Note: the PDK is modified. The flow below ran on ASAP7 with modified .lib files, in which the cells' delays, pin capacitances and power were randomly rescaled. The results are therefore not those of the original ASAP7. The other PDK files (.lef, .gds, wire RC) are unchanged.

**config.mk**
```make
export PLATFORM = asap7
export DESIGN_NAME = pll_lock_supervisor
export DESIGN_NICKNAME = d
export VERILOG_FILES = /design/src/rtl/pll_lock_supervisor.sv
export SDC_FILE = /design/constraint.sdc
export NUM_CORES = 1
export LEC_CHECK = 0
export ABC_AREA = 1
export BUFFER_PORTS_ARGS = -buffer_cell BUFx3_ASAP7_75t_R
export CAP_MARGIN = 20
export CORE_UTILIZATION = 50
export CORNER = WC
export CTS_BUF_LIST = BUFx8_ASAP7_75t_R BUFx16f_ASAP7_75t_R
export CTS_CLUSTER_SIZE = 10
export DETAILED_ROUTE_END_ITERATION = 16
export GPL_ROUTABILITY_DRIVEN = 0
export PLACE_DENSITY = 0.7
export SYNTH_ARGS = -nofsm -noshare
export SYNTH_HDL_FRONTEND = slang
export SYNTH_SLANG_ARGS = --single-unit
export WC_NLDM_LIB_FILES = /design/modified/asap7sc7p5t_AO_RVT_SS_nldm_211120.lib /design/modified/asap7sc7p5t_INVBUF_RVT_SS_nldm_220122.lib /design/modified/asap7sc7p5t_OA_RVT_SS_nldm_211120.lib /design/modified/asap7sc7p5t_SIMPLE_RVT_SS_nldm_211120.lib /design/modified/asap7sc7p5t_SEQ_RVT_SS_nldm_220123.lib
```
**constraint.sdc**
```tcl
# times in ps, capacitances in fF
create_clock -name REFERENCECLK -period 660 [get_ports REFERENCECLK]
set_input_delay 66 -clock REFERENCECLK [delete_from_list [all_inputs] [get_ports REFERENCECLK]]
set_output_delay 66 -clock REFERENCECLK [all_outputs]
set_load 5 [all_outputs]
```
**src/rtl/pll_lock_supervisor.sv**
```systemverilog
// PLL start-up supervisor: pulses the PLL reset, waits for a stable synchronized
// lock, then releases the core reset; retries on timeout and latches a failure.
module pll_lock_supervisor #(
   parameter int unsigned RESET_CYCLES  = 12,
   parameter int unsigned LOCK_TIMEOUT  = 1200,
   parameter int unsigned STABLE_CYCLES = 64,
   parameter int unsigned MAX_RETRIES   = 3
) (
   input  logic       REFERENCECLK,
   input  logic       RESET,
   input  logic       LOCK,
   output logic       PLLRESETB,
   output logic       CORERESET,
   output logic       READY,
   output logic       ERROR,
   output logic [7:0] RELOCKCOUNT
);

   localparam int unsigned MAX_A   = (RESET_CYCLES > LOCK_TIMEOUT) ? RESET_CYCLES : LOCK_TIMEOUT;
   localparam int unsigned MAX_CYC = (MAX_A > STABLE_CYCLES) ? MAX_A : STABLE_CYCLES;
   localparam int unsigned CNT_W   = $clog2(MAX_CYC + 1);
   localparam int unsigned RTY_W   = (MAX_RETRIES > 0) ? $clog2(MAX_RETRIES + 1) : 1;

   typedef enum logic [2:0] {
      S_HOLD      = 3'd0,
      S_WAIT_LOCK = 3'd1,
      S_STABLE    = 3'd2,
      S_RUN       = 3'd3,
      S_FAIL      = 3'd4
   } state_t;

   state_t             r_state;
   state_t             w_next;
   logic [CNT_W-1:0]   r_cnt;
   logic [CNT_W-1:0]   w_cnt_nxt;
   logic [RTY_W-1:0]   r_retry;
   logic [RTY_W-1:0]   w_retry_nxt;
   logic [7:0]         r_relock;
   logic [7:0]         w_relock_nxt;
   logic               r_sync1;
   logic               r_lock_s;
   logic               r_pllresetb;
   logic               r_corereset;
   logic               r_ready;
   logic               r_error;
   logic               w_pllresetb;
   logic               w_corereset;
   logic               w_ready;
   logic               w_error;

   // Two-flop synchronizer; r_lock_s is the only view of LOCK used by the FSM.
   always_ff @(posedge REFERENCECLK) begin
      if (RESET) begin
         r_sync1  <= 1'b0;
         r_lock_s <= 1'b0;
      end else begin
         r_sync1  <= LOCK;
         r_lock_s <= r_sync1;
      end
   end

   always_ff @(posedge REFERENCECLK) begin
      if (RESET) begin
         r_state     <= S_HOLD;
         r_cnt       <= '0;
         r_retry     <= '0;
         r_relock    <= '0;
         r_pllresetb <= 1'b0;
         r_corereset <= 1'b1;
         r_ready     <= 1'b0;
         r_error     <= 1'b0;
      end else begin
         r_state     <= w_next;
         r_cnt       <= w_cnt_nxt;
         r_retry     <= w_retry_nxt;
         r_relock    <= w_relock_nxt;
         r_pllresetb <= w_pllresetb;
         r_corereset <= w_corereset;
         r_ready     <= w_ready;
         r_error     <= w_error;
      end
   end

   // Next state, shared cycle counter, retry/relock bookkeeping and next-state output decode.
   always_comb begin
      w_next       = r_state;
      w_cnt_nxt    = r_cnt;
      w_retry_nxt  = r_retry;
      w_relock_nxt = r_relock;
      w_pllresetb  = 1'b0;
      w_corereset  = 1'b1;
      w_ready      = 1'b0;
      w_error      = 1'b0;

      case (r_state)
         S_HOLD: begin
            w_cnt_nxt = r_cnt + CNT_W'(1);
            if (r_cnt == CNT_W'(RESET_CYCLES - 1)) w_next = S_WAIT_LOCK;
         end
         S_WAIT_LOCK: begin
            w_cnt_nxt = r_cnt + CNT_W'(1);
            if (r_lock_s) begin
               w_next = S_STABLE;
            end else if (r_cnt == CNT_W'(LOCK_TIMEOUT - 1)) begin
               if (r_retry < RTY_W'(MAX_RETRIES)) begin
                  w_next      = S_HOLD;
                  w_retry_nxt = r_retry + RTY_W'(1);
               end else begin
                  w_next = S_FAIL;
               end
            end
         end
         S_STABLE: begin
            // Lock loss wins over a completing count.
            if (!r_lock_s) begin
               w_next = S_WAIT_LOCK;
            end else if (r_cnt == CNT_W'(STABLE_CYCLES)) begin
               w_next      = S_RUN;
               w_retry_nxt = '0;
            end else begin
               w_cnt_nxt = r_cnt + CNT_W'(1);
            end
         end
         S_RUN: begin
            if (!r_lock_s) begin
               w_next = S_HOLD;
               if (r_relock != 8'hFF) w_relock_nxt = r_relock + 8'd1;
            end
         end
         S_FAIL: begin
            w_next = S_FAIL;
         end
         default: begin
            w_next = S_HOLD;
         end
      endcase

      if (w_next != r_state) w_cnt_nxt = '0;

      w_pllresetb = (w_next == S_WAIT_LOCK) || (w_next == S_STABLE) || (w_next == S_RUN);
      w_corereset = (w_next != S_RUN);
      w_ready     = (w_next == S_RUN);
      w_error     = (w_next == S_FAIL);
   end

   assign PLLRESETB   = r_pllresetb;
   assign CORERESET   = r_corereset;
   assign READY       = r_ready;
   assign ERROR       = r_error;
   assign RELOCKCOUNT = r_relock;

endmodule

```
**asap7_excerpts/config.mk**
```make
# Excerpt of asap7/config.mk
# A value set with ?= is a default, which the design's own settings replace.
export DONT_USE_CELLS          = *x1p*_ASAP7* *xp*_ASAP7*
export DONT_USE_CELLS          += SDF* ICG*
export PLACE_DENSITY ?= 0.60
export MIN_ROUTING_LAYER       ?= M2
export MIN_CLK_ROUTING_LAYER   ?= M4
export MAX_ROUTING_LAYER       ?= M7
```
**asap7_excerpts/tech.lef**
```lef
# Excerpt of asap7/lef/asap7_tech_1x_201209.lef
LAYER M2
  TYPE ROUTING ;
  DIRECTION HORIZONTAL ;
  WIDTH 0.018 ;
  PITCH 0.045 0.036 ;
END M2
LAYER M3
  TYPE ROUTING ;
  DIRECTION VERTICAL ;
  PITCH 0.036 ;
  WIDTH 0.018 ;
END M3
LAYER M4
  TYPE ROUTING ;
  DIRECTION HORIZONTAL ;
  PITCH 0.048 ;
  WIDTH 0.024 ;
END M4
LAYER M5
  TYPE ROUTING ;
  DIRECTION VERTICAL ;
  PITCH 0.048 ;
  WIDTH 0.024 ;
END M5
LAYER M6
  TYPE ROUTING ;
  DIRECTION HORIZONTAL ;
  PITCH 0.064 ;
  WIDTH 0.032 ;
END M6
LAYER M7
  TYPE ROUTING ;
  DIRECTION VERTICAL ;
  PITCH 0.064 ;
  WIDTH 0.032 ;
  TYPE ROUTING ;
  DIRECTION VERTICAL ;
END M7
# Excerpt of asap7/lef/asap7sc7p5t_28_R_1x_220121a.lef
SITE asap7sc7p5t
  CLASS CORE ;
  SIZE 0.054 BY 0.270 ;
END asap7sc7p5t
```
**asap7_excerpts/setRC.tcl**
```tcl
# Excerpt of asap7/setRC.tcl
# Resistance in kohm and capacitance in fF, per um of wire. Final timing uses extracted values instead.
set_layer_rc -layer M2 -resistance 4.62311E-02 -capacitance 1.84542E-01
set_layer_rc -layer M3 -resistance 3.63251E-02 -capacitance 1.53955E-01
set_layer_rc -layer M4 -resistance 2.03083E-02 -capacitance 1.89434E-01
set_layer_rc -layer M5 -resistance 1.93005E-02 -capacitance 1.71593E-01
set_layer_rc -layer M6 -resistance 1.18619E-02 -capacitance 1.76146E-01
set_layer_rc -layer M7 -resistance 1.25311E-02 -capacitance 1.47030E-01
set_wire_rc -signal -resistance 3.23151E-02 -capacitance 1.73323E-01
set_wire_rc -clock -resistance 5.13971E-02 -capacitance 1.44549E-01
```
**asap7_excerpts/modified/cells.lib**
```liberty
/* modified .lib: these are not the original PDK's values */
/* An excerpt, not the whole library; the values are the modified ones that the flow read. Cells:
   for some kinds of gate, the type with the most total area after synthesis of the first run. It
   also covers part of the worst setup path after synthesis of the first run. Some of that path's
   arcs have their delay table, with only the index points near the path's slews and loads. Where
   several tables fit an arc's edges, the slowest sets its delay; tables that set no delay on this
   path are left out. The other tables are samples, cut to their first index points. All files have
   the units and conditions of the first. Other cells, attributes and tables are omitted. */
/* /design/modified/asap7sc7p5t_AO_RVT_SS_nldm_211120.lib (modified) */
library (asap7sc7p5t_AO_RVT_SS_nldm_211120) {
  delay_model : table_lookup;
  capacitive_load_unit (1,ff);
  leakage_power_unit : "1pW";
  time_unit : "1ps";
  voltage_unit : "1V";
  nom_voltage : 0.63;
  lu_table_template (delay_template_7x7_x1) {
    variable_1 : input_net_transition;
    variable_2 : total_output_net_capacitance;
  }
  cell (AO21x1_ASAP7_75t_R) {
    area : 0.08748;
    pin (Y) {
      direction : output;
      function : "(A1 * A2) + (B)";
      timing () {
        related_pin : "A1";
        timing_sense : positive_unate;
        timing_type : combinational;
        cell_fall (delay_template_7x7_x1) {
          index_1 ("20, 40, 80");
          index_2 ("0.72, 1.44");
          values ( \
            "44.4759, 50.5215", \
            "52.32, 58.4033", \
            "63.9355, 70.2941" \
          );
        }
      }
    }
    pin (A1) {
      direction : input;
      capacitance : 0.349864;
    }
    pin (A2) {
      direction : input;
      capacitance : 0.359211;
    }
    pin (B) {
      direction : input;
      capacitance : 0.359816;
    }
  }
  cell (AOI21x1_ASAP7_75t_R) {
    area : 0.11664;
    leakage_power () {
      value : 886.297;
    }
    pin (Y) {
      direction : output;
      function : "(!A1 * !B) + (!A2 * !B)";
    }
    pin (A1) {
      direction : input;
      capacitance : 0.700026;
    }
    pin (A2) {
      direction : input;
      capacitance : 0.602039;
    }
    pin (B) {
      direction : input;
      capacitance : 0.725118;
    }
  }
}
/* /design/modified/asap7sc7p5t_INVBUF_RVT_SS_nldm_220122.lib (modified) */
library (asap7sc7p5t_INVBUF_RVT_SS_nldm_211120) {
  lu_table_template (delay_template_7x7_x1) {
    variable_1 : input_net_transition;
    variable_2 : total_output_net_capacitance;
  }
  cell (BUFx2_ASAP7_75t_R) {
    area : 0.0729;
    leakage_power () {
      value : 1338.99;
    }
    pin (Y) {
      direction : output;
      function : "A";
    }
    pin (A) {
      direction : input;
      capacitance : 0.481175;
    }
  }
  cell (BUFx6f_ASAP7_75t_R) {
    area : 0.1458;
    pin (Y) {
      direction : output;
      function : "A";
      timing () {
        related_pin : "A";
        timing_sense : positive_unate;
        timing_type : combinational;
        cell_rise (delay_template_7x7_x1) {
          index_1 ("40, 80");
          index_2 ("5.76, 11.52, 23.04");
          values ( \
            "60.4433, 71.6642, 92.7364", \
            "76.1774, 87.5577, 108.712" \
          );
        }
      }
    }
    pin (A) {
      direction : input;
      capacitance : 1.06328;
    }
  }
  cell (INVx1_ASAP7_75t_R) {
    area : 0.04374;
    leakage_power () {
      value : 304.078;
    }
    pin (Y) {
      direction : output;
      function : "!A";
    }
    pin (A) {
      direction : input;
      capacitance : 0.387773;
    }
  }
  cell (INVx5_ASAP7_75t_R) {
    area : 0.10206;
    pin (Y) {
      direction : output;
      function : "!A";
      timing () {
        related_pin : "A";
        timing_sense : negative_unate;
        timing_type : combinational;
        cell_rise (delay_template_7x7_x1) {
          index_1 ("80, 160");
          index_2 ("5.76, 11.52");
          values ( \
            "53.5619, 75.201", \
            "71.0937, 100.887" \
          );
        }
      }
    }
    pin (A) {
      direction : input;
      capacitance : 1.80752;
    }
  }
}
/* /design/modified/asap7sc7p5t_OA_RVT_SS_nldm_211120.lib (modified) */
library (asap7sc7p5t_OA_RVT_SS_nldm_211120) {
  lu_table_template (delay_template_7x7_x1) {
    variable_1 : input_net_transition;
    variable_2 : total_output_net_capacitance;
  }
  cell (OA21x2_ASAP7_75t_R) {
    area : 0.10206;
    leakage_power () {
      value : 2021.5;
    }
    pin (Y) {
      direction : output;
      function : "(A1 * B) + (A2 * B)";
    }
    pin (A1) {
      direction : input;
      capacitance : 0.389884;
    }
    pin (A2) {
      direction : input;
      capacitance : 0.412622;
    }
    pin (B) {
      direction : input;
      capacitance : 0.404022;
    }
  }
  cell (OAI21x1_ASAP7_75t_R) {
    area : 0.11664;
    pin (Y) {
      direction : output;
      function : "(!A1 * !A2) + (!B)";
      timing () {
        related_pin : "B";
        timing_sense : negative_unate;
        timing_type : combinational;
        when : "(!A1 * A2)";
        cell_rise (delay_template_7x7_x1) {
          index_1 ("20, 40");
          index_2 ("1.44, 2.88");
          values ( \
            "17.2254, 22.3724", \
            "22.9817, 29.8557" \
          );
        }
      }
    }
    pin (A1) {
      direction : input;
      capacitance : 0.781462;
    }
    pin (A2) {
      direction : input;
      capacitance : 0.664519;
    }
    pin (B) {
      direction : input;
      capacitance : 0.887346;
    }
  }
}
/* /design/modified/asap7sc7p5t_SIMPLE_RVT_SS_nldm_211120.lib (modified) */
library (asap7sc7p5t_SIMPLE_RVT_SS_nldm_211120) {
  lu_table_template (delay_template_7x7_x1) {
    variable_1 : input_net_transition;
    variable_2 : total_output_net_capacitance;
  }
  power_lut_template (power_template_7x7_x1) {
    variable_1 : input_transition_time;
    variable_2 : total_output_net_capacitance;
  }
  cell (AND2x2_ASAP7_75t_R) {
    area : 0.08748;
    leakage_power () {
      value : 1377.66;
    }
    pin (Y) {
      direction : output;
      function : "(A * B)";
      timing () {
        related_pin : "A";
        timing_sense : positive_unate;
        timing_type : combinational;
        cell_rise (delay_template_7x7_x1) {
          index_1 ("5, 10, 20");
          index_2 ("1.44, 2.88, 5.76");
          values ( \
            "42.2141, 50.6785, 65.5868", \
            "44.3414, 52.8016, 67.7204", \
            "48.2493, 56.6832, 71.5973" \
          );
        }
      }
    }
    pin (A) {
      direction : input;
      capacitance : 0.447496;
    }
    pin (B) {
      direction : input;
      capacitance : 0.490388;
    }
  }
  cell (NAND2x1_ASAP7_75t_R) {
    area : 0.08748;
    leakage_power () {
      value : 428.358;
    }
    pin (Y) {
      direction : output;
      function : "(!A) + (!B)";
      timing () {
        related_pin : "A";
        timing_sense : negative_unate;
        timing_type : combinational;
        cell_rise (delay_template_7x7_x1) {
          index_1 ("5, 10, 20");
          index_2 ("0.72, 1.44");
          values ( \
            "15.851, 20.8772", \
            "17.5921, 22.6614", \
            "21.3383, 26.3768" \
          );
        }
      }
      internal_power () {
        related_pin : "B";
        rise_power (power_template_7x7_x1) {
          index_1 ("5, 10");
          index_2 ("0.72, 1.44");
          values ( \
            "0.165672, 0.170854", \
            "0.158868, 0.165357" \
          );
        }
      }
    }
    pin (A) {
      direction : input;
      capacitance : 0.693674;
    }
    pin (B) {
      direction : input;
      capacitance : 0.693333;
    }
  }
  cell (NOR2x1_ASAP7_75t_R) {
    area : 0.08748;
    leakage_power () {
      value : 1041.45;
    }
    pin (Y) {
      direction : output;
      function : "(!A * !B)";
      internal_power () {
        related_pin : "B";
        rise_power (power_template_7x7_x1) {
          index_1 ("5, 10, 20");
          index_2 ("0.72, 1.44");
          values ( \
            "0.202341, 0.205286", \
            "0.196916, 0.200448", \
            "0.19254, 0.195413" \
          );
        }
      }
    }
    pin (A) {
      direction : input;
      capacitance : 0.73336;
    }
    pin (B) {
      direction : input;
      capacitance : 0.74541;
    }
  }
  cell (NOR2x2_ASAP7_75t_R) {
    area : 0.1458;
    pin (Y) {
      direction : output;
      function : "(!A * !B)";
      timing () {
        related_pin : "B";
        timing_sense : negative_unate;
        timing_type : combinational;
        cell_rise (delay_template_7x7_x1) {
          index_1 ("20, 40, 80");
          index_2 ("1.44, 2.88");
          values ( \
            "17.0117, 21.9099", \
            "21.1576, 27.6183", \
            "26.1746, 34.8666" \
          );
        }
      }
    }
    pin (A) {
      direction : input;
      capacitance : 1.4119;
    }
    pin (B) {
      direction : input;
      capacitance : 1.50323;
    }
  }
  cell (OR3x1_ASAP7_75t_R) {
    area : 0.08748;
    leakage_power () {
      value : 564.818;
    }
    pin (Y) {
      direction : output;
      function : "(A) + (B) + (C)";
      timing () {
        related_pin : "A";
        timing_sense : positive_unate;
        timing_type : combinational;
        cell_rise (delay_template_7x7_x1) {
          index_1 ("5, 10");
          index_2 ("0.72, 1.44");
          values ( \
            "18.2883, 22.9213", \
            "19.9462, 24.6021" \
          );
        }
      }
    }
    pin (A) {
      direction : input;
      capacitance : 0.439343;
    }
    pin (B) {
      direction : input;
      capacitance : 0.408722;
    }
    pin (C) {
      direction : input;
      capacitance : 0.409139;
    }
  }
  cell (XOR2x2_ASAP7_75t_R) {
    area : 0.16038;
    leakage_power () {
      value : 1382.44;
    }
    pin (Y) {
      direction : output;
      function : "(A * !B) + (!A * B)";
      timing () {
        related_pin : "A";
        timing_sense : positive_unate;
        timing_type : combinational;
        when : "!B";
        cell_fall (delay_template_7x7_x1) {
          index_1 ("40, 80");
          index_2 ("1.44, 2.88");
          values ( \
            "68.0555, 75.489", \
            "83.491, 91.1747" \
          );
        }
      }
    }
    pin (A) {
      direction : input;
      capacitance : 0.677804;
    }
    pin (B) {
      direction : input;
      capacitance : 0.720925;
    }
  }
}
/* /design/modified/asap7sc7p5t_SEQ_RVT_SS_nldm_220123.lib (modified) */
library (asap7sc7p5t_SEQ_RVT_SS_nldm_220123) {
  lu_table_template (delay_template_7x7) {
    variable_1 : input_net_transition;
    variable_2 : total_output_net_capacitance;
  }
  power_lut_template (passive_power_template_7x1) {
    variable_1 : input_transition_time;
  }
  cell (DFFHQNx1_ASAP7_75t_R) {
    area : 0.2916;
    leakage_power () {
      value : 2613.04;
    }
    pin (QN) {
      direction : output;
      function : "IQN";
      timing () {
        related_pin : "CLK";
        timing_sense : non_unate;
        timing_type : rising_edge;
        cell_fall (delay_template_7x7) {
          index_1 ("5, 10");
          index_2 ("2.88, 5.76");
          values ( \
            "139.107, 168.428", \
            "141.913, 171.242" \
          );
        }
      }
    }
    pin (CLK) {
      direction : input;
      capacitance : 0.366243;
      internal_power () {
        when : "(!D * !QN)";
        fall_power (passive_power_template_7x1) {
          index_1 ("5, 10");
          values ( \
            "0.482893, 0.480643" \
          );
        }
      }
    }
    pin (D) {
      direction : input;
      capacitance : 0.430275;
    }
    ff (IQN,IQNN) {
      clocked_on : "CLK";
      next_state : "!D";
    }
  }
}
```
# results with the modified .lib
### Word level (Yosys, flattened, before mapping)

Cells that the tools add are included.

| storage, ports and cells | value |
|---|---|
| logic and storage cells | 62 |
| input port bits | 3 |
| flip-flop bits (word level) | 30 |

| operators by class | value |
|---|---|
| order comparisons | 1 |
| mux-type cells | 17 |
| equal/unequal tests | 20 |
| add/subtract/negate cells | 3 |
| reductions and logical operators | 10 |
| bitwise operators | 1 |

Operators with widths:

| operator | count |
|---|---|
| $mux W11 | 2 |
| $pmux W11 S2 | 1 |
| $mux W3 | 7 |
| $pmux W3 S5 | 1 |
| $eq A3 B2 Y1 const B | 4 |
| $ne A2 B2 Y1 const B | 6 |
| $add A11 B1 Y11 const B | 1 |
| $eq A11 B11 Y1 const B | 1 |
| $eq A11 B4 Y1 const B | 1 |
| $eq A11 B7 Y1 const B | 1 |
| $mux W2 | 5 |
| $add A8 B1 Y8 const B | 1 |
| $ne A8 B8 Y1 const B | 1 |
| $eq A3 B1 Y1 const B | 2 |
| $eq A3 B3 Y1 const B | 2 |
| $reduce_and A3 Y1 | 2 |
| $reduce_and A6 Y1 | 1 |
| $pmux W2 S2 | 1 |
| $reduce_bool A2 Y1 | 2 |
| $reduce_or A2 Y1 | 2 |
| $logic_not A3 Y1 | 1 |
| $ne A3 B2 Y1 const B | 1 |
| $ne A3 B3 Y1 | 1 |
| $add A2 B1 Y2 const B | 1 |
| 3 further kinds | 4 |

### Depth between registers and ports, before layout

Gate-level depths: netlist of the first run.

| depth | value |
|---|---|
| word-level depth | 8 |
| mapped depth | 11 |
| gate-level depth less buffers | 10 |

### Worst setup path after synthesis of the first run

No wires, ideal clock.

| timing | value |
|---|---|
| path type | register to register |
| start point | register r_state[2] |
| end point | register r_cnt[2] |
| period minus slack after synthesis | 559.7 ps |
| stages on the path, launching flop included | 9 |
| data required time | 615.2 ps |
| slack | 100.3 ps |
| arrival | 514.9 ps |
| path buffers | 1 |
| cells stage by stage | DFFHQNx1 INVx5 NOR2x2 AO21x1 OAI21x1 BUFx6f NOR3x1 XOR2x2 NOR2x2 |

| between the ends | value |
|---|---|
| word-level cells in the longest chain between the ends | 5 |

Ends and longest elaborated chain:

| element | line | text |
|---|---|---|
| start, declared | 32 | `state_t r_state;` |
| start signal, assigned | 73 | `r_state <= w_next;` |
| $mux W3 (on tied branches) | 117, 104 |  |
| $mux W3 (on tied branches) | 115, 102 |  |
| $pmux W3 S5 | 95 | `case (r_state)` |
| $ne A3 B3 Y1 | 138 | `if (w_next != r_state) w_cnt_nxt = '0;` |
| $reduce_or A2 Y1 (no line) | n/a |  |
| end signal, assigned | 74 | `r_cnt <= w_cnt_nxt;` |
| end, declared | 34 | `logic [CNT_W-1:0] r_cnt;` |

Parallel ways exist; a longest one is shown, timed or not.
A chain may end at the register's enable or synchronous reset.

### Worst setup path after layout of the first run

| timing | value |
|---|---|
| start point | register r_state[0] |
| end point | register r_cnt[1] |

Same word-level chain as after synthesis.

### Use of the excerpt's cells after synthesis of the first run

Instances and area:

| library cell | count | area (sq um) |
|---|---|---|
| DFFHQNx1 | 29 | 8.456 |
| NAND2x1 | 31 | 2.712 |
| NOR2x1 | 27 | 2.362 |
| NOR2x2 | 11 | 1.604 |
| AOI21x1 | 11 | 1.283 |
| OA21x2 | 11 | 1.123 |
| XOR2x2 | 7 | 1.123 |
| OAI21x1 | 9 | 1.050 |
| INVx1 | 22 | 0.962 |
| OR3x1 | 7 | 0.612 |
| AO21x1 | 6 | 0.525 |
| BUFx2 | 5 | 0.364 |
| BUFx6f | 2 | 0.292 |
| AND2x2 | 3 | 0.262 |
| INVx5 | 1 | 0.102 |
| other types (13) | 36 | 4.884 |
| total | 218 | 27.717 |

### Cell delays on the worst setup path before layout of the first run

No wires, ideal clock.

| launch | value |
|---|---|
| path type | register to register |
| launch clock arrival | 0.0 ps |

Arcs:

| library cell | arc | transitions | input slew (ps) | load (fF) | cell delay (ps) |
|---|---|---|---|---|---|
| DFFHQNx1 | CLK to QN | rise to fall | 0.0 | 4.28 | 150.5 |
| INVx5 | A to Y | fall to rise | 104.6 | 8.90 | 72.1 |
| NOR2x2 | B to Y | rise to fall | 88.9 | 1.38 | 29.5 |
| AO21x1 | A1 to Y | fall to fall | 41.3 | 0.89 | 54.1 |
| OAI21x1 | B to Y | fall to rise | 25.2 | 1.81 | 20.2 |
| BUFx6f | A to Y | rise to rise | 43.4 | 6.27 | 62.8 |
| NOR3x1 | A to Y | rise to fall | 36.3 | 2.58 | 33.4 |
| XOR2x2 | A to Y | fall to fall | 63.8 | 1.50 | 77.5 |
| NOR2x2 | B to Y | fall to rise | 27.7 | 0.43 | 14.7 |

| at the end point | value |
|---|---|
| arrival | 514.9 ps |
| data required time | 615.2 ps |
| slack | 100.3 ps |

# results with the modified .lib
==> impl_metrics.sql, run 1 <==
INSERT INTO impl_metrics (metric_group, metric, value, unit) VALUES
('worst_setup_path', 'timing.rr.start', 'r_state[0]$_SDFF_PP0_', ''),
('worst_setup_path', 'timing.critical_path.buf_inv', '2', ''),
('layout', 'final.fill_count', '291', ''),
('clock_tree', 'tritoncts', 'built', ''),
('layout', 'layout-drive-gt1-share', '33.19', '%'),
('timing', 'fmax', '1676', 'MHz'),
('global_routing', 'grt_max_degree', '12', ''),
('layout', 'nets', '240', ''),
('pwr', 'power_leakage', '276.4', 'nW'),
('timing', 'drv_slew', '0', ''),
('detailed_routing', 'detail_route.wirelength.m2', '171', 'µm'),
('clock_tree', 'clkTransAtPathRegs', '32', 'ps'),
('worst_setup_path', 'critPathKind', 'flip-flop to flip-flop', ''),
('worst_setup_path', 'timing.critical_path.cells', 'INVx2 > NOR3x2 > NAND2x1 > OAI21x1 > NOR2x1 > NAND2x2 > NOR2x1 > OAI21x1 > BUFx6f > NOR3x2', ''),
('clock_tree', 'ctsLongestPathBuffers', '2', ''),
('synth', 'ys_warn_count', '1', ''),
('synth', 'synthDominantAreaCellType', 'DFFHQNx1_ASAP7_75t_R', ''),
('worst_setup_path', 'cp.required', '743', 'ps'),
('die', 'floorplan.die_area', '89.21', 'µm²'),
('synth', 'sequential_to_total_area_share_from_yosys_stat', '30.51', '%'),
('worst_setup_path', 'critical-path-top-delay-family', 'simple AND/OR/NAND/NOR gates', ''),
('clock_tree', 'insertion_delay', '114', 'ps'),
('placed_design', 'place_ws', '63.33', 'ps'),
('pwr', 'power.total', '0.08349', 'mW'),
('synth', 'yosysUniqueCellTypes', '28', ''),
('run', 'drv_cap', '0', ''),
('clock_tree', 'cts.repair_timing.setup_buffer_count', '0', ''),
('detailed_routing', 'wl_per_cell', '1.349', 'µm'),
('global_routing', 'global_route.overflow_total', '0', ''),
('global_routing', 'global_route_wire_length_before_repair', '677', 'µm'),
('detailed_routing', 'ant_nets', '0', ''),
('worst_setup_path', 'worst_reg_to_reg_cells', '10', ''),
('worst_setup_path', 'cp-end-kind', 'flip-flop', ''),
('layout', 'finish.utilization', '57.88', '%'),
('die', 'start_util', '51.39', '%'),
('worst_setup_path', 'critical_path.max_fanout', '9', ''),
('placed_design', 'placedCellCount', '282', ''),
('timing', 'timing.final.ws_setup', '63.21', 'ps'),
('timing', 'hold_slack', '27.00', 'ps'),
('pwr', 'switching_share', '19.40', '%'),
('placed_design', 'io_buffer_count', '14', ''),
('layout', 'areaGrowthSynthToFinish', '12.62', '%'),
('clock_tree', 'cell_at_the_root_of_the_clock_tree', 'BUFx8_ASAP7_75t_R', ''),
('detailed_routing', 'detailedRoute.firstIterationViolations', '6', ''),
('synth', 'postSynthAreaPerCell', '0.1271', 'µm²'),
('layout', 'antenna-diode-count', '0', ''),
('clock_tree', 'cts_max_level', '2', ''),
('pwr', 'register_share_of_total_power', '53.6', '%'),
('layout', 'final_area', '31.22', 'µm²'),
('worst_setup_path', 'timing.rr.end', 'r_cnt[1]$_SDFFE_PP0P_', ''),
('pwr', 'power.clock.fraction', '40.5', '%'),
('clock_tree', 'cts_bufs_inserted', '5', ''),
('pwr', 'power.share.combinational', '5.8', '%'),
('synth', 'mappedNetlistNets', '221', ''),
('worst_setup_path', 'critical_path_cell_count', '10', ''),
('clock_tree', 'ctsResizeCount', '0', ''),
('detailed_routing', 'wl_m4', '25', 'µm'),
('pwr', 'power_report.internal_total', '0.06702', 'mW'),
('timing', 'layout_worst_path_cycle_share', '90.42', '%'),
('global_routing', 'grt_util_all_layers', '6.031', '%'),
('synth', 'netlist_area', '27.72', 'µm²'),
('synth', 'synth_top_flop_cell', 'DFFHQNx1_ASAP7_75t_R', ''),
('detailed_routing', 'vias_per_cell', '5.705', ''),
('detailed_routing', 'routed-via-count', '1666', ''),
('detailed_routing', 'total_routed_length', '394', 'µm'),
('die', 'core_area', '53.93', 'µm²'),
('synth', 'ys_top_cells_by_area', 'DFFHQNx1_ASAP7_75t_R 31%, NAND2x1_ASAP7_75t_R 9.8%, NOR2x1_ASAP7_75t_R 8.5%, NOR2x2_ASAP7_75t_R 5.8%, AOI21x1_ASAP7_75t_R 4.6%', ''),
('worst_setup_path', 'start_kind', 'flip-flop', ''),
('run_status', 'outcome', 'finished, final reports clean', ''),
('die', 'dieHeight', '9.445', 'µm'),
('pwr', 'netSwitchingPower', '0.01619', 'mW');
## metal layers
metal	vias to the layer above	part of all wire (%)	global-route usage [%]
M1	716	-	-
M7	-	0	0
M2	885	43	13.54
M5	0	3.0	2.272
M4	16	6.3	2.313
M3	49	47	11.34
M6	0	0	0
## power groups by stage
stage               combinational (mW)  sequential, mW  clock [mW]
finish                         0.00487          0.0448      0.0338
CTS                            0.00489          0.0448      0.0345
global route                   0.00514          0.0448      0.0359
floorplan                      0.00401          0.0466           0
detailed placement             0.00473          0.0465           0
global placement               0.00471          0.0465           0
## flip-flops by register name, summed over array words and instances, names as in the netlist
name and flops:
READY 1, r_sync1 1, r_cnt 11, r_lock_s 1
PLLRESETB 1, RELOCKCOUNT 8, r_retry 2, r_state 3
CORERESET 1
## cell usage after synthesis, types with 2 or more instances
cell	number
NAND2x1_ASAP7_75t_R	31
DFFHQNx1_ASAP7_75t_R	29
NOR2x1_ASAP7_75t_R	27
INVx1_ASAP7_75t_R	22
AOI21x1_ASAP7_75t_R	11
NOR2x2_ASAP7_75t_R	11
OA21x2_ASAP7_75t_R	11
OAI21x1_ASAP7_75t_R	9
NOR3x1_ASAP7_75t_R	8
INVx2_ASAP7_75t_R	7
OR3x1_ASAP7_75t_R	7
XOR2x2_ASAP7_75t_R	7
AO21x1_ASAP7_75t_R	6
BUFx2_ASAP7_75t_R	5
NAND3x1_ASAP7_75t_R	5
AND2x2_ASAP7_75t_R	3
BUFx6f_ASAP7_75t_R	2
INVx3_ASAP7_75t_R	2
NAND2x2_ASAP7_75t_R	2
NOR3x2_ASAP7_75t_R	2
OR2x2_ASAP7_75t_R	2
OR4x1_ASAP7_75t_R	2
XNOR2x2_ASAP7_75t_R	2
## cell usage in the layout (no fill, tap or decap), types with 6 or more instances in the layout
cell type and count:
OAI21x1_ASAP7_75t_R 9, OR3x1_ASAP7_75t_R 7, AO21x1_ASAP7_75t_R 6, XOR2x2_ASAP7_75t_R 7
INVx2_ASAP7_75t_R 8, BUFx3_ASAP7_75t_R 17, NOR2x1_ASAP7_75t_R 27, NOR2x2_ASAP7_75t_R 11
NOR3x1_ASAP7_75t_R 8, AOI21x1_ASAP7_75t_R 11, NAND2x1_ASAP7_75t_R 31, DFFHQNx1_ASAP7_75t_R 29
OA21x2_ASAP7_75t_R 11, INVx1_ASAP7_75t_R 23
## worst max-delay path by stage
| stage | startpoint | to | slack, ps |
|---|---|---|---|
| 2_1_floorplan | r_state[2]$_SDFF_PP0_ | r_cnt[2]$_SDFFE_PP0P_ | 100 |
| 3_3_place_gp | r_state[1]$_SDFF_PP0_ | r_cnt[2]$_SDFFE_PP0P_ | 76 |
| 3_5_place_dp | r_state[0]$_SDFF_PP0_ | r_cnt[9]$_SDFFE_PP0P_ | 63 |
| 4_1_cts | r_state[0]$_SDFF_PP0_ | r_cnt[1]$_SDFFE_PP0P_ | 62 |
| 5_1_grt | r_state[0]$_SDFF_PP0_ | r_cnt[1]$_SDFFE_PP0P_ | 33 |
| 6_report | r_state[0]$_SDFF_PP0_ | r_cnt[1]$_SDFFE_PP0P_ | 63 |
## worst reg2reg max path: cells and delay by family (launching register included)
family	cells	stage delay, ps
AND/OR/NAND/NOR	6	185
AO/OA/AOI/OAI	2	61
flip-flops	1	165
buffers and inverters	2	156
## logic make-up after synthesis
logic type	count (synthesis)	synth area share (%)
AOI/OAI and AO/OA	38	14.78
xor gates and xnor gates	9	5.208
buffers and inverters	40	9.153
DFF	29	30.51
and+or+nand+nor	102	40.35
## area by class of cell
type	instances	area [µm²]	share of cell area, %
clock inverters	3	0.1895	0.6072
flip-flops and latches	29	8.456	27.09
well taps	54	1.575	5.044
clock buffers	5	0.8748	2.802
inverters	32	1.618	5.184
multi-input cells	149	16.72	53.57
repair buffers	20	1.779	5.698
No activity file was read; power rests on OpenSTA's default activity.
==> run 2: changes to the inputs <==
--- a/config.mk
+++ b/config.mk
@@ -15,6 +15,7 @@
 export DETAILED_ROUTE_END_ITERATION = 16
 export GPL_ROUTABILITY_DRIVEN = 0
 export PLACE_DENSITY = 0.7
+export REMOVE_ABC_BUFFERS = 1
 export SYNTH_ARGS = -nofsm -noshare
 export SYNTH_HDL_FRONTEND = slang
 export SYNTH_SLANG_ARGS = --single-unit
==> constraint.sdc (replaced) <==
# times in ps, capacitances in fF
create_clock -name REFERENCECLK -period 580 [get_ports REFERENCECLK]
set_input_delay 58 -clock REFERENCECLK [delete_from_list [all_inputs] [get_ports REFERENCECLK]]
set_output_delay 58 -clock REFERENCECLK [all_outputs]
set_load 1 [all_outputs]
# results with the modified .lib
==> run 2 against run 1 <==
Wire length stayed put. Highest routed layer unchanged. Via count is 2.4% higher. Fmax is 8.0% higher. Non-clock buffer count is 8 higher. Global-route usage is 0.098 points higher. Register-to-register slack worse by 36 ps. Cell count is 2.7% higher. Worst hold slack worse by 7.5 ps. Critical path type unchanged. Sequential cell count stayed put. Clock-buffer cell count stayed put. Utilization is 1.2 points higher. Critical path depth is 2 lower.
==> impl_metrics.sql, run 2 (synthesized netlist as in run 1, its figures left out) <==
INSERT INTO impl_metrics (metric_group, metric, value, unit) VALUES
('die', 'floorplan.io_pins', '15', ''),
('timing', 'worst-slew-pin-transition', '207.9', 'ps'),
('detailed_routing', 'total_routed_length', '394', 'µm'),
('detailed_routing', 'detail_route.wirelength.m2', '170', 'µm'),
('timing', 'timing.final.crit_period', '552.8', 'ps'),
('worst_setup_path', 'critPathKind', 'flip-flop to flip-flop', ''),
('global_routing', 'global_route.overflow_total', '0', ''),
('layout', 'multi_input_area', '16.72', 'µm²'),
('layout', 'largest_register_ffs', '11', ''),
('timing', 'fmax', '1809', 'MHz'),
('layout', 'areaGrowthSynthToFinish', '14.94', '%'),
('global_routing', 'global_route_wire_length_before_repair', '694', 'µm'),
('detailed_routing', 'vias_per_cell', '5.687', ''),
('clock_tree', 'clkSinkCount', '29', ''),
('die', 'rows', '27', ''),
('pwr', 'power_leakage', '290.4', 'nW'),
('clock_tree', 'cts_max_level', '2', ''),
('clock_tree', 'clkTransAtPathRegs', '30', 'ps'),
('detailed_routing', 'detailedRoute.firstIterationViolations', '31', ''),
('worst_setup_path', 'critical-path-top-delay-family', 'flip-flops', ''),
('die', 'start_util', '51.39', '%'),
('detailed_routing', 'wl_per_cell', '1.313', 'µm'),
('worst_setup_path', 'critical_path.max_fanout', '9', ''),
('worst_setup_path', 'cp-end-kind', 'flip-flop', ''),
('run', 'drv_cap', '0', ''),
('run_status', 'outcome', 'finished, final reports clean', ''),
('layout', 'nets', '248', ''),
('clock_tree', 'cts_bufs_inserted', '5', ''),
('layout', 'antenna-diode-count', '0', ''),
('clock_tree', 'tritoncts', 'built', ''),
('layout', 'final.fill_count', '297', ''),
('worst_setup_path', 'critical-path-max-stage-delay', '171', 'ps'),
('worst_setup_path', 'cp.required', '665', 'ps'),
('layout', 'finish.utilization', '59.07', '%'),
('worst_setup_path', 'arrival', '638', 'ps'),
('placed_design', 'place_area', '30.71', 'µm²'),
('clock_tree', 'cts.repair_timing.setup_buffer_count', '0', ''),
('timing', 'drv_slew', '0', ''),
('worst_setup_path', 'timing.critical_path.mode_cell', 'NAND2x1_ASAP7_75t_R', ''),
('global_routing', 'grt_util_all_layers', '6.129', '%'),
('global_routing', 'grt_max_degree', '12', ''),
('timing', 'finalHoldViolations', '0', ''),
('detailed_routing', 'drt_first_pass_iters', '2', ''),
('detailed_routing', 'wl_m3', '184', 'µm'),
('die', 'core_area', '53.93', 'µm²'),
('clock_tree', 'insertion_delay', '113', 'ps'),
('layout', 'area_taken_by_flip_flops_and_latches', '8.456', 'µm²'),
('timing', 'setup_viol', '0', ''),
('detailed_routing', 'ant_nets', '0', ''),
('timing', 'finalClockSkew', '3.539', 'ps'),
('timing', 'layout_worst_path_cycle_share', '95.31', '%'),
('timing', 'unrepaired_setup_endpoints_after_global_routing', 'no', ''),
('worst_setup_path', 'timing.critical_path.cells', 'INVx2 > NAND2x1 > NOR2x1 > NAND2x1 > OAI21x1 > INVx1 > OA21x2 > NOR2x2', ''),
('placed_design', 'detailedPlacementHpwl', '319.8', 'µm'),
('layout', 'layout-drive-gt1-share', '34.55', '%'),
('layout', 'layout_commonest_cell', 'NAND2x1_ASAP7_75t_R', ''),
('die', 'chip_width', '9.445', 'µm'),
('hold_path', 'worst_hold_path_type', 'input port to flip-flop', ''),
('detailed_routing', 'routed-via-count', '1706', ''),
('detailed_routing', 'wl_m4', '27', 'µm'),
('timing', 'max_slew_margin', '35.02', '%'),
('clock_tree', 'ctsLongestPathBuffers', '2', ''),
('worst_setup_path', 'start_kind', 'flip-flop', ''),
('layout', 'final_cell_mix', '31 x NAND2x1_ASAP7_75t_R, 29 x DFFHQNx1_ASAP7_75t_R, 27 x NOR2x1_ASAP7_75t_R, 25 x INVx1_ASAP7_75t_R, 25 x BUFx3_ASAP7_75t_R', ''),
('die', 'dieHeight', '9.445', 'µm'),
('layout', 'final_area', '31.86', 'µm²'),
('worst_setup_path', 'critical_path.slowest_cell', 'DFFHQNx1_ASAP7_75t_R', ''),
('die', 'floorplan.die_area', '89.21', 'µm²'),
('layout', 'registers.top_by_ff_count', 'r_cnt', ''),
('timing', 'fin_tns_setup', '0', 'ps'),
('pwr', 'power.ir.vdd_worst', '0.8613', 'mV'),
('pwr', 'pwr_density_cell', '2941', 'nW/µm²'),
('detailed_routing', 'drt_drc_violations_left', '0', ''),
('worst_setup_path', 'timing.critical_path.buf_inv', '2', ''),
('worst_setup_path', 'r2r_setup_slack', '27', 'ps'),
('global_routing', 'vias_in_the_first_global_route', '1632', ''),
('clock_tree', 'cell_at_the_root_of_the_clock_tree', 'BUFx8_ASAP7_75t_R', ''),
('placed_design', 'io_buffer_count', '14', '');
run 2: layer usage:
metal	track usage, %	part of all wire [%]	up-vias
M6	0	0	0
M4	2.313	6.9	11
M7	0	0	-
M1	-	-	733
M3	11.45	47	52
M5	2.272	2.8	0
M2	13.92	43	910
run 2: repair_timing:
action / 4_1_cts / 5_1_grt
hold endpoints to repair: 4 / 0
hold buffers: 2 / 0
gates resized for setup: 0 / 0
run 2: final timing paths:
path                           endpoint                  start  depth (start not counted)
setup / recovery  r_cnt[3]$_SDFFE_PP0P_  r_cnt[6]$_SDFFE_PP0P_                          8
setup reg to reg  r_cnt[3]$_SDFFE_PP0P_  r_cnt[6]$_SDFFE_PP0P_                          8
hold reg to reg     r_lock_s$_SDFF_PP0_     r_sync1$_SDFF_PP0_                          1
hold / removal      r_lock_s$_SDFF_PP0_                  RESET                          3
run 2: area by class of cell:
class,instances,area share [%]
Inverter,32,5.080
Timing Repair Buffer,28,7.780
Clock inverter,3,0.4119
Multi-Input combinational cell,149,52.49
Clock buffer,5,2.746
Tap cell,54,4.943
Sequential cell,29,26.54
run 2: worst reg2reg max path: stages (launching register included):
cell and delay [ps]:
DFFHQNx1_ASAP7_75t_R 171, INVx2_ASAP7_75t_R 55, NAND2x1_ASAP7_75t_R 23, NOR2x1_ASAP7_75t_R 27
NAND2x1_ASAP7_75t_R 19, OAI21x1_ASAP7_75t_R 65, INVx1_ASAP7_75t_R 85, OA21x2_ASAP7_75t_R 65
NOR2x2_ASAP7_75t_R 16
run 2: per-stage QoR:
step / power (mW) / hold WS (ps) / setup WS, ps / std cells
final: 0.09370 / 19.48 / 27.19 / 300
after global routing: 0.09630 / 19.85 / 3.875 / 300
after CTS: 0.09429 / 16.75 / 25.54 / 300
after detailed placement: 0.05868 / 103.8 / 22.14 / 290
after global placement: 0.05866 / 102.6 / 27.32 / 290
after floorplan: 0.05705 / 42.54 / 4.198 / 210
run 2: where the power goes:
part	switching, mW	internal (mW)
clock	0.0139	0.0229
combinational	0.00278	0.00291
sequential	0.000632	0.0503
==> run 3: changes to the inputs <==
--- a/config.mk
+++ b/config.mk
@@ -14,7 +14,7 @@
 export CTS_CLUSTER_SIZE = 10
 export DETAILED_ROUTE_END_ITERATION = 16
 export GPL_ROUTABILITY_DRIVEN = 0
-export PLACE_DENSITY = 0.7
+export PLACE_DENSITY = 0.71
 export REMOVE_ABC_BUFFERS = 1
 export SYNTH_ARGS = -nofsm -noshare
 export SYNTH_HDL_FRONTEND = slang
==> constraint.sdc (replaced) <==
# times in ps, capacitances in fF
create_clock -name REFERENCECLK -period 580 [get_ports REFERENCECLK]
set_input_delay 116 -clock REFERENCECLK [delete_from_list [all_inputs] [get_ports REFERENCECLK]]
set_output_delay 116 -clock REFERENCECLK [all_outputs]
set_load 1 [all_outputs]
# results with the modified .lib
==> run 3 against run 2 <==
Non-clock buffer count increased by 2. Worst hold slack better by 12 ps. Combinational power down 8.8%. Clock-buffer cell count is the same. Die area is the same. Largest power group unchanged.
==> impl_metrics.sql, run 3 (synthesized netlist as in run 1, its figures left out) <==
INSERT INTO impl_metrics (metric_group, metric, value, unit) VALUES
('die', 'chip_width', '9.445', 'µm'),
('clock_tree', 'insertion_delay', '114', 'ps'),
('layout', 'final_cell_count_no_fill', '302', ''),
('placed_design', 'place_area', '30.71', 'µm²'),
('clock_tree', 'clkTransAtPathRegs', '32', 'ps'),
('global_routing', 'global_route_wire_length_before_repair', '673', 'µm'),
('layout', 'registers.top_by_ff_count', 'r_cnt', ''),
('worst_setup_path', 'worst_reg_to_reg_cells', '8', ''),
('timing', 'drv_slew', '0', ''),
('layout', 'areaGrowthSynthToFinish', '16.04', '%'),
('timing', 'max_slew_margin', '36.16', '%'),
('placed_design', 'placedCellCount', '290', ''),
('layout', 'nets', '250', ''),
('worst_setup_path', 'cp.required', '664', 'ps'),
('die', 'floorplan.io_pins', '15', ''),
('hold_path', 'min-delay-start', 'RESET', ''),
('die', 'core_area', '53.93', 'µm²'),
('clock_tree', 'cts_max_level', '2', ''),
('detailed_routing', 'drt_first_pass_iters', '4', ''),
('clock_tree', 'ctsLongestPathBuffers', '2', ''),
('clock_tree', 'ctsHoldBuffers', '0', ''),
('layout', 'final_area', '32.16', 'µm²'),
('timing', 'timing.final.crit_period', '564.8', 'ps'),
('detailed_routing', 'total_routed_length', '390', 'µm'),
('timing', 'timing.final.ws_setup', '15.24', 'ps'),
('timing', 'setup_viol', '0', ''),
('worst_setup_path', 'timing.rr.start', 'r_state[1]$_SDFF_PP0_', ''),
('detailed_routing', 'wl_per_cell', '1.291', 'µm'),
('timing', 'finalHoldViolations', '0', ''),
('pwr', 'power.ir.vdd_worst', '0.9361', 'mV'),
('detailed_routing', 'ant_nets', '0', ''),
('timing', 'layout_worst_path_cycle_share', '97.37', '%'),
('worst_setup_path', 'arrival', '649', 'ps'),
('clock_tree', 'clkSinkCount', '29', ''),
('detailed_routing', 'vias_per_cell', '5.517', ''),
('timing', 'finalClockSkew', '4.808', 'ps'),
('global_routing', 'global_route.overflow_total', '0', ''),
('worst_setup_path', 'setup_crit_start', 'r_state[1]$_SDFF_PP0_', ''),
('layout', 'final.fill_count', '286', ''),
('timing', 'hold_slack', '31.79', 'ps'),
('die', 'dieHeight', '9.445', 'µm'),
('pwr', 'power.total', '0.09480', 'mW'),
('placed_design', 'detailedPlacementHpwl', '313.6', 'µm'),
('run_status', 'outcome', 'finished, final reports clean', ''),
('run', 'drv_cap', '0', ''),
('layout', 'multi_input_area', '16.72', 'µm²'),
('pwr', 'pwr_density_cell', '2947', 'nW/µm²'),
('layout', 'antenna-diode-count', '0', ''),
('hold_path', 'whs_path_depth', '2', ''),
('worst_setup_path', 'critical_path.max_fanout', '5', ''),
('layout', 'finish.utilization', '59.64', '%'),
('global_routing', 'grt_max_degree', '12', ''),
('layout', 'layout_commonest_cell', 'NAND2x1_ASAP7_75t_R', ''),
('placed_design', 'io_buffer_count', '14', ''),
('global_routing', 'vias_in_the_first_global_route', '1557', ''),
('pwr', 'power_leakage', '298.6', 'nW'),
('detailed_routing', 'drt_drc_violations_left', '0', ''),
('timing', 'worst-slew-pin-transition', '204.3', 'ps'),
('worst_setup_path', 'cp-end-kind', 'flip-flop', ''),
('hold_path', 'worst_hold_path_type', 'input port to flip-flop', ''),
('die', 'rows', '27', ''),
('layout', 'area_taken_by_flip_flops_and_latches', '8.456', 'µm²'),
('placed_design', 'place_ws', '6.683', 'ps'),
('clock_tree', 'cell_at_the_root_of_the_clock_tree', 'BUFx8_ASAP7_75t_R', ''),
('layout', 'largest_register_ffs', '11', ''),
('detailed_routing', 'detailedRoute.firstIterationViolations', '28', ''),
('clock_tree', 'tritoncts', 'built', ''),
('worst_setup_path', 'start_kind', 'flip-flop', ''),
('timing', 'fmax', '1771', 'MHz'),
('die', 'floorplan.die_area', '89.21', 'µm²'),
('detailed_routing', 'routed-via-count', '1666', ''),
('layout', 'final_cell_mix', '31 x NAND2x1_ASAP7_75t_R, 29 x DFFHQNx1_ASAP7_75t_R, 29 x BUFx3_ASAP7_75t_R, 27 x NOR2x1_ASAP7_75t_R, 21 x INVx1_ASAP7_75t_R', ''),
('global_routing', 'grt_util_all_layers', '5.952', '%'),
('die', 'start_util', '51.39', '%'),
('layout', 'layout-drive-gt1-share', '36.69', '%'),
('clock_tree', 'cts_bufs_inserted', '5', ''),
('timing', 'fin_tns_setup', '0', 'ps'),
('worst_setup_path', 'critPathKind', 'flip-flop to flip-flop', '');
## run 3: cell types whose count changed in the layout (fill, tap and decap cells not counted)
cell,previous run,this run
BUFx3_ASAP7_75t_R,25,29
BUFx2_ASAP7_75t_R,2,0
INVx2_ASAP7_75t_R,7,8
INVx1_ASAP7_75t_R,25,21
INVx3_ASAP7_75t_R,2,5
## run 3: where the power goes
group / internal (mW) / switching, mW / leakage, nW / total (mW)
combinational: 0.00256 / 0.00260 / 224 / 0.00539
clock: 0.0234 / 0.0150 / 12.8 / 0.0384
sequential: 0.0502 / 0.000693 / 62.1 / 0.0510
total: 0.0762 / 0.0183 / 299 / 0.0948
## run 3: final timing paths
| path | endpoint | slack, ps |
|---|---|---|
| setup / recovery | RELOCKCOUNT[2]$_SDFFE_PP0P_ | 15 |
| hold / removal | r_lock_s$_SDFF_PP0_ | 32 |
| setup reg to reg | RELOCKCOUNT[2]$_SDFFE_PP0P_ | 15 |
| hold reg to reg | r_lock_s$_SDFF_PP0_ | 99 |
## run 3: area by class of cell
cell class	instances	share of cell area (%)
inverter	32	5.168
multi-input combinational	149	51.99
sequential	29	26.29
clock inverter	3	0.5893
timing repair buffer	30	8.341
clock buffer	5	2.720
tap	54	4.896
## run 3: critical path, stage by stage (launching register included)
cell and delay, ps:
DFFHQNx1_ASAP7_75t_R 172, BUFx3_ASAP7_75t_R 89, OR3x1_ASAP7_75t_R 52, NOR2x1_ASAP7_75t_R 27, INVx3_ASAP7_75t_R 26, AOI21x1_ASAP7_75t_R 53, BUFx3_ASAP7_75t_R 73, AOI21x1_ASAP7_75t_R 21
NOR2x1_ASAP7_75t_R 20
## run 3: layer usage
layer	vias to the layer above	part of all wire (%)	wire length (µm)	global-route usage (%)
M1	736	-	-	-
M2	880	46	181	14.52
M3	37	45	174	10.49
M4	13	4.6	18	1.804
M5	0	3.8	15	2.368
M6	0	0	0	0
M7	-	0	0	0
## run 3: what timing repair did
action | in CTS | in global routing
hold endpoints to repair | 0 | 0
setup buffers | 0 | 4
setup endpoints to repair | 0 | 11
gates resized for setup | 0 | 3
